[src/rtl/ob_gw.sv]
// ob_gw: order gateway with ingress command FIFO, single-outstanding engine dispatch FSM and egress response FIFO
// Ports:
//   clk, rst                 clock (rising edge) and asynchronous active-low reset
//   cmd_vld, cmd             command push into the ingress FIFO
//   cmd_full_r               registered back-pressure, asserted one entry before the FIFO is full
//   err_overflow_r           sticky: a command arrived while the ingress FIFO was full and was dropped
//   eng_vld, eng_cmd, eng_rdy  command offer handshake to the matching engine
//   eng_done, eng_reject     engine completion pulse and its reject qualifier
//   rsp_vld, rsp, rsp_accept egress FIFO head and pop
module ob_gw #(
    parameter int IN_N    = 8,
    parameter int OUT_N   = 4,
    parameter int UID_W   = 8,
    parameter int QTY_W   = 10,
    parameter int PRICE_W = 10,
    parameter int TIMEOUT = 64,
    localparam int CMD_W  = 2 + UID_W + QTY_W + PRICE_W,
    localparam int RSP_W  = 2 + UID_W
) (
    input  logic             clk,
    input  logic             rst,
    input  logic             cmd_vld,
    input  logic [CMD_W-1:0] cmd,
    output logic             cmd_full_r,
    output logic             err_overflow_r,
    output logic             eng_vld,
    output logic [CMD_W-1:0] eng_cmd,
    input  logic             eng_rdy,
    input  logic             eng_done,
    input  logic             eng_reject,
    output logic             rsp_vld,
    output logic [RSP_W-1:0] rsp,
    input  logic             rsp_accept
);
    localparam int IA   = $clog2(IN_N);
    localparam int IC   = IA + 1;
    localparam int OA   = $clog2(OUT_N);
    localparam int OC   = OA + 1;
    localparam int TW   = $clog2(TIMEOUT);
    localparam int INM1 = IN_N - 1;
    localparam int TM1  = TIMEOUT - 1;
    localparam logic [IA:0]   IN_FULL  = IN_N[IA:0];
    localparam logic [IA:0]   IN_SKID  = INM1[IA:0];
    localparam logic [OA:0]   OUT_FULL = OUT_N[OA:0];
    localparam logic [TW-1:0] T_LAST   = TM1[TW-1:0];
    localparam logic [1:0] IDLE = 2'd0, ISSUE = 2'd1, WAIT = 2'd2, RESP = 2'd3;
    localparam logic [1:0] ST_OK = 2'd0, ST_REJ = 2'd1, ST_NOP = 2'd2, ST_TO = 2'd3;
    localparam logic [1:0] OP_NOP = 2'd0, OP_CAN = 2'd3;

    logic [CMD_W-1:0] in_mem [IN_N];
    logic [IA-1:0]    in_wp, in_rp;
    logic [IA:0]      in_cnt, in_cnt_nxt;
    logic             in_push, in_pop;
    logic [CMD_W-1:0] head;
    logic [1:0]       head_op;
    logic             head_qty_zero;
    logic [RSP_W-1:0] out_mem [OUT_N];
    logic [OA-1:0]    out_wp, out_rp;
    logic [OA:0]      out_cnt;
    logic             out_push, out_pop;
    logic [1:0]       state, status;
    logic [CMD_W-1:0] hold;
    logic [TW-1:0]    timer;

    // a push at full is a drop even when the dispatcher pops in the same cycle
    assign in_push       = cmd_vld && in_cnt != IN_FULL;
    assign in_pop        = state == IDLE && in_cnt != '0;
    assign in_cnt_nxt    = in_cnt + IC'(in_push) - IC'(in_pop);
    assign head          = in_mem[in_rp];
    assign head_op       = head[CMD_W-1 -: 2];
    assign head_qty_zero = head[QTY_W+PRICE_W-1 -: QTY_W] == '0;

    assign eng_vld  = state == ISSUE;
    assign eng_cmd  = hold;
    assign out_push = state == RESP && out_cnt != OUT_FULL;
    assign out_pop  = rsp_vld && rsp_accept;
    assign rsp_vld  = out_cnt != '0;
    assign rsp      = out_mem[out_rp];

    always_ff @(posedge clk) begin
        if (in_push) in_mem[in_wp] <= cmd;
        if (out_push) out_mem[out_wp] <= {status, hold[CMD_W-3 -: UID_W]};
    end

    always_ff @(posedge clk or negedge rst) begin
        if (!rst) begin
            in_wp          <= '0;
            in_rp          <= '0;
            in_cnt         <= '0;
            cmd_full_r     <= 1'b0;
            err_overflow_r <= 1'b0;
        end else begin
            if (in_push) in_wp <= in_wp + IA'(1);
            if (in_pop) in_rp <= in_rp + IA'(1);
            in_cnt     <= in_cnt_nxt;
            cmd_full_r <= in_cnt_nxt >= IN_SKID;
            if (cmd_vld && !in_push) err_overflow_r <= 1'b1;
        end
    end

    always_ff @(posedge clk or negedge rst) begin
        if (!rst) begin
            out_wp  <= '0;
            out_rp  <= '0;
            out_cnt <= '0;
        end else begin
            if (out_push) out_wp <= out_wp + OA'(1);
            if (out_pop) out_rp <= out_rp + OA'(1);
            out_cnt <= out_cnt + OC'(out_push) - OC'(out_pop);
        end
    end

    always_ff @(posedge clk or negedge rst) begin
        if (!rst) begin
            state  <= IDLE;
            status <= ST_OK;
            hold   <= '0;
            timer  <= '0;
        end else begin
            case (state)
                IDLE: if (in_pop) begin
                    hold <= head;
                    if (head_op == OP_NOP) begin
                        state  <= RESP;
                        status <= ST_NOP;
                    end else if (head_op != OP_CAN && head_qty_zero) begin
                        state  <= RESP;
                        status <= ST_REJ;
                    end else begin
                        state <= ISSUE;
                    end
                end
                ISSUE: if (eng_rdy) begin
                    state <= WAIT;
                    timer <= '0;
                end
                WAIT: begin
                    timer <= timer + TW'(1);
                    // a completion in the timeout cycle takes priority over the timeout
                    if (eng_done) begin
                        state  <= RESP;
                        status <= eng_reject ? ST_REJ : ST_OK;
                    end else if (timer == T_LAST) begin
                        state  <= RESP;
                        status <= ST_TO;
                    end
                end
                RESP: if (out_push) state <= IDLE;
            endcase
        end
    end
endmodule

[config.mk]
export PLATFORM = ihp-sg13g2
export DESIGN_NAME = ob_gw
export DESIGN_NICKNAME = d
export VERILOG_FILES = /design/src/rtl/ob_gw.sv
export SDC_FILE = /design/constraint.sdc
export NUM_CORES = 1
export LEC_CHECK = 0
export BUFFER_PORTS_ARGS = -buffer_cell sg13g2_buf_2
export CORE_MARGIN = 22
export CORE_UTILIZATION = 31
export DETAILED_ROUTE_END_ITERATION = 8
export PLACE_DENSITY = 0.57
export RECOVER_POWER = 100
export SLEW_MARGIN = 20
export SYNTH_ARGS = -nofsm -noshare
export SYNTH_HDL_FRONTEND = slang
export SYNTH_SLANG_ARGS = --single-unit
export TNS_END_PERCENT = 100
[constraint.sdc]
create_clock -name clk -period 1.6 [get_ports clk]
set_clock_uncertainty 0.15 [all_clocks]
set_input_delay 0.16 -clock clk [delete_from_list [all_inputs] [get_ports clk]]
set_output_delay 0.16 -clock clk [all_outputs]
set_load 0.03 [all_outputs]
==> results of run 1 <==
-- worst min-delay path, delay by kind of cell --
family / cells / cell delay, ns
simple gates: 1 / 0.04
compound gates: 3 / 0.15
buf+inv: 1 / 0.07
-- per-layer routing --
| layer | vias to the layer above | routed length, um | GRT usage |
|---|---|---|---|
| Metal3 | 38 | 21900 | 0.0894 |
| Metal4 | 0 | 214 | 0 |
| Metal1 | 4767 | - | - |
| Metal5 | - | 0 | 0 |
| Metal2 | 3928 | 26000 | 0.129 |
-- per-stage QoR --
stage,utilization,hold WS [ns],worst slack (ns),cells,instance area [sq um]
6_report,0.382,0.0440,-0.122,1518,34200
5_1_grt,0.382,0.0440,-0.243,1518,34200
3_3_place_gp,0.347,0.124,-0.235,1420,31100
2_1_floorplan,-,0.107,0.0359,1313,30000
4_1_cts,0.383,0.0123,-0.166,1514,34300
3_5_place_dp,0.347,0.128,-0.232,1420,31100
-- cell usage in the layout (no fill, tap or decap), drive strengths merged --
cell	Yosys	routed
dfrbpq	339	339
mux2	307	307
tiehi	1	280
buf	106	277
mux4	70	70
nand2	38	38
dlygate4sd3	0	34
a21oi	32	32
nor2b	26	26
o21ai	26	26
xnor2	12	12
nor2	12	12
nand3	9	9
nor3	9	9
inv	8	8
and2	7	7
nand2b	5	5
or2	5	5
nor4	5	5
a221oi	4	4
nand4	3	3
xor2	3	3
or3	2	2
nand3b	2	2
or4	1	1
and4	1	1
a22oi	1	1
-- sequential cells by signal, indices dropped and copies added, names as in the netlist, 3 cells and up --
| name | cells |
|---|---|
| in_mem | 240 |
| out_mem | 40 |
| eng_cmd | 30 |
| timer | 6 |
| in_cnt | 4 |
| in_rp | 3 |
| in_wp | 3 |
| out_cnt | 3 |
-- report_power, final --
part	internal (mW)	switching, mW
combinational	6.27	4.14
clock	5.26	2.58
sequential	17.2	1.57
-- how the worst min path moves through the flow --
| stage | cells after the start | slack, ns | endpoint |
|---|---|---|---|
| floorplan | 0 | 0.11 | cmd_full_r |
| global placement | 2 | 0.12 | eng_cmd[5] |
| global route | 4 | 0.04 | status[0] |
| detailed placement | 2 | 0.13 | eng_cmd[4] |
| CTS | 5 | 0.01 | cmd_full_r |
| finish | 5 | 0.04 | cmd_full_r |
-- cell families (layout without fill, tap and decap cells) --
family                 count (synthesis)  count (layout)  synth area share
multiplexers                         377             377             0.295
flip-flops                           339             339             0.594
AND/OR/NAND/NOR                      125             125            0.0405
buffers and inverters                114             319            0.0414
AO/OA/AOI/OAI                         63              63            0.0219
XOR/XNOR                              15              15           0.00778
other                                  1             280          0.000259
-- area by class of cell --
cell class / count / share of cell area
flip-flops and latches: 339 / 0.486
multi-input cells: 580 / 0.298
repair buffers: 253 / 0.0793
clock buffers: 58 / 0.0769
tie cells: 280 / 0.0594
inverters: 8 / 0.00127
-- repair_timing --
action,CTS,global route
setup endpoints to repair,16,186
gates resized for setup,4,14
pin swaps,1,1
setup buffers,2,5
hold endpoints to repair,248,0
hold buffers,34,0
==> flow_metrics.tcl, run 1 <==
set metrics [dict create \
    crit_buf_inv 5 \
    yosys_warnings 1 \
    synth_seq_area_share 0.594 \
    setup_tns_ns -7.66 \
    grt_pass1_vias 10100 \
    yosysTopAreaCell "dfrbpq_1" \
    fillers 5352 \
    worstSetupStartpointType "primary input" \
    critPathMaxStageDelay_ns 0.38 \
    p_total_mw 37.0 \
    grt_max_degree 9 \
    synth_most_common_cell "dfrbpq_1" \
    synthFlopType "dfrbpq_1" \
    clock_path_buffers 3 \
    hp-class "in2reg" \
    diodes 0 \
    hold_path_startpoint "cmd_vld" \
    clk_latency_ns 0.28 \
    cp_cell_sequence "buf_2 -> dlygate4sd3_1 -> inv_1 -> a21oi_1 -> nor2b_1 -> and2_1 -> buf_2 -> buf_2 -> mux2_1" \
    nets 1551 \
    dieArea_sq_um 119000 \
    fmaxAchievable_ghz 0.581 \
    cts_inserted_buffers 52 \
    tightest_slew_ns 0.364 \
    htree_levels 3 \
    track_usage 0.0537 \
    rr_startpoint "in_rp[0]" \
    routed_via_density 5.75 \
    gp_congestion 0.473 \
    dpl.hpwl_um 36000 \
    drt_iter0_drc 286 \
    ys_types 35 \
    relSlewSlack 0.855 \
    critical_path.slowest_cell "dlygate4sd3_1" \
    port_buffers 80 \
    crit_fanout 8 \
    syn-instance-count 1034 \
    die_h_um 344 \
    cp.depth 9 \
    layout-drive-gt1-share 0.117 \
    worstPathRequired_ns 1.61 \
    outcome "complete, but fails checks" \
    avgSynthCellArea_sq_um 27.1 \
    grt_pass1_wl_um 73600 \
    wirelength_um 48100 \
    crit-reg2reg-capture "status[0]" \
    routedWlPerCell_um 31.7 \
    tap_cells 0 \
    drc 0 \
    min_period_ns 1.72 \
    multiInputGateArea_sq_um 10200 \
    fp.dieW_um 344 \
    cp-startpoint "cmd_vld" \
    endpoint_kind "flip-flop" \
    regArea_sq_um 16600 \
    endpoint "in_mem[0][16]" \
    synth_top_cell_area_share 0.594 \
    cts_tree "built" \
    syn-cell-area_sq_um 28000 \
    violations "setup timing" \
    powerDensity_nw_per_um2 1080 \
    fin_ws_ns -0.122 \
    maxCapViolCount 0 \
    rsz0062_at_grt "true" \
    total_leakage_power_nw 3710 \
    cts_root_buffer "buf_16" \
    first_pass_iters 4 \
    clk_pin_slew_ns 0.02 \
    crit_top_cell "buf_2" \
    grt-ovfl-total 0 \
    ios 81 \
    setup_violations 136 \
    critPathKind "in2reg" \
    row_count 79 \
    antenna_left 0 \
    start_util 0.312 \
    antenna_found_initial 0 \
    yosys_register_bits 339 \
    vdd_ir_drop_max_v 0.0101 \
    synthToLayoutAreaGrowth_pct 22.3 \
    clock_sinks 339 \
    final_hold_viol_count 0 \
    cp_top_family "buffers and inverters" \
    reg2reg_slack_ns -0.11 \
    vias 8733 \
    core_area_sq_um 89600 \
    reg2regPathDepth 8 \
    cp.arrival_ns 1.73 \
    timing.final.crit_share 1.08 \
    yosys-top-cells-area "dfrbpq_1 (59%), mux2_1 (20%), mux4_1 (9.5%), buf_1 (1.4%), buf_4 (0.99%)" \
    yosys-top-cells-count "dfrbpq_1 (339), mux2_1 (306), mux4_1 (70)" \
    drv_fanout 0 \
    drv_slew 0 \
]
(Power assumes the default switching activity.)
==> run 2: changes to the inputs <==
RECOVER_POWER = 50   (was 100)
==> run 2 against run 1 <==
The flow still finishes with violations (setup timing). Critical path depth unchanged. Setup slack got worse by 0.0021 ns. First-iteration DRC count increased by 3.1%. Wire length about the same. Combinational power about the same.
==> flow_metrics.tcl, run 2 (same netlist as run 1, synthesis figures left out) <==
set metrics [dict create \
    timing.final.crit_share 1.08 \
    diodes 0 \
    track_usage 0.0537 \
    rr_startpoint "in_rp[0]" \
    ios 81 \
    die_h_um 344 \
    powerDensity_nw_per_um2 1080 \
    fin_area_sq_um 34200 \
    crit-reg2reg-capture "status[0]" \
    clock_path_buffers 3 \
    wl_metal2_um 26000 \
    gp_congestion 0.473 \
    cts_inserted_buffers 52 \
    dpl.hpwl_um 36000 \
    violations "setup timing" \
    finalNonFillerCells 1518 \
    grt_max_degree 9 \
    grt_pass1_vias 10100 \
    cp_cell_sequence "buf_2 -> dlygate4sd3_1 -> inv_1 -> a21oi_1 -> nor2b_1 -> and2_1 -> buf_2 -> buf_2 -> mux2_1" \
    worstSetupStartpointType "primary input" \
    critPathKind "in2reg" \
    route.metal4.wl_um 202 \
    start_util 0.312 \
    setup_violations 138 \
    cp_top_family "buffers and inverters" \
    vdd_ir_drop_max_v 0.0101 \
    critical_path.slowest_cell "dlygate4sd3_1" \
    routed_via_density 5.77 \
    hold_path_depth 5 \
    outcome "complete, but fails checks" \
    reg2regPathDepth 8 \
    htree_levels 3 \
    fp.dieW_um 344 \
    antenna_found_initial 0 \
    dpl-instance-area_sq_um 31100 \
    layout-drive-gt1-share 0.117 \
    p_total_mw 37.0 \
    placed_cells 1420 \
    fmaxAchievable_ghz 0.580 \
    relSlewSlack 0.856 \
    drv_fanout 0 \
    tap_cells 0 \
    hold_path_startpoint "cmd_vld" \
    dieArea_sq_um 119000 \
    rsz0062_at_grt "true" \
    cts_root_buffer "buf_16" \
    min_to "cmd_full_r" \
    cp.arrival_ns 1.73 \
    nets 1551 \
    largest-register "in_mem" \
    largest_reg_flops 240 \
    endpoint_kind "flip-flop" \
    drc 0 \
    place_ws_ns -0.232 \
    cts_tree "built" \
    drt_iter0_drc 295 \
    vias 8756 \
    min_period_ns 1.72 \
    hp-class "in2reg" \
    whs_ns 0.0469 \
    critPathMaxStageDelay_ns 0.38 \
    first_pass_iters 4 \
    most-common-layout-cells "dfrbpq_1 (338), mux2_1 (305), tiehi (280), buf_1 (107), buf_2 (72)" \
    grt-ovfl-total 0 \
    fillers 5352 \
    fin_ws_ns -0.124 \
    core_area_sq_um 89600 \
    final_common_cell "dfrbpq_1" \
    wirelength_um 48100 \
    final_hold_viol_count 0 \
    port_buffers 80 \
    drv_slew 0 \
    routedWlPerCell_um 31.7 \
    total_leakage_power_nw 3710 \
    clk_latency_ns 0.28 \
    wl_metal3_um 21900 \
    clock_sinks 339 \
    reg2reg_slack_ns -0.11 \
    clk_pin_slew_ns 0.02 \
    synthToLayoutAreaGrowth_pct 22.3 \
    row_count 79 \
    worstPathRequired_ns 1.61 \
    antenna_left 0 \
    crit_buf_inv 5 \
    crit_top_cell "buf_2" \
    maxCapViolCount 0 \
    crit_fanout 8 \
    tightest_slew_ns 0.362 \
    grt_pass1_wl_um 73600 \
]
[run 2: cell types whose count changed in the layout (fill, tap and decap cells not counted)]
| cell | previous run | this run |
|---|---|---|
| buf_4 | 24 | 23 |
| buf_8 | 16 | 17 |
[run 2: worst max-delay path by stage]
stage               startpoint            end  slack (ns)  cells past startpoint
floorplan             in_rp[0]      status[0]        0.04                      8
global placement      in_rp[0]      status[1]       -0.24                      9
detailed placement    in_rp[0]      status[0]       -0.23                      9
CTS                   in_rp[0]      status[0]       -0.17                      9
global route          in_rp[0]      status[0]       -0.24                      8
finish                 cmd_vld  in_mem[0][16]       -0.12                      9
[run 2: area by class of cell]
type / instances / area, sq um / share of cell area
multi-input cells: 580 / 10200 / 0.297
clock buffers: 58 / 2630 / 0.0769
inverters: 8 / 43.5 / 0.00127
flip-flops and latches: 339 / 16600 / 0.485
tie cells: 280 / 2030 / 0.0594
repair buffers: 253 / 2720 / 0.0795
[run 2: worst min-delay path: stages]
cell	delay [ns]
buf_2	0.07
o21ai_1	0.06
a21oi_1	0.05
nor2_1	0.04
a21oi_1	0.04
[run 2: repair_timing]
| item | in CTS | in global routing |
|---|---|---|
| gates resized for setup | 4 | 14 |
| endpoints found under the setup margin | 16 | 186 |
| pin swaps | 1 | 1 |
| setup buffers | 2 | 5 |
| hold endpoints to repair | 248 | 0 |
| gates cloned | 0 | 0 |
| hold buffers | 34 | 0 |
[run 2: per-layer routing]
layer	GRT usage	share of wire	up-vias
Metal2	0.129	0.54	3945
Metal4	0	0.0042	0
Metal1	-	-	4770
Metal3	0.0894	0.46	41
Metal5	0	0	-
[run 2: metrics by stage]
| step | setup TNS, ns | utilization |
|---|---|---|
| floorplan | 0 | - |
| global placement | -0.955 | 0.347 |
| detailed placement | -1.08 | 0.347 |
| CTS | -0.531 | 0.383 |
| global route | -27.75 | 0.382 |
| finish | -7.92 | 0.382 |
[run 2: power breakdown]
group / switching, mW / internal (mW)
clock network: 2.58 / 5.26
registers: 1.58 / 17.2
logic: 4.13 / 6.27
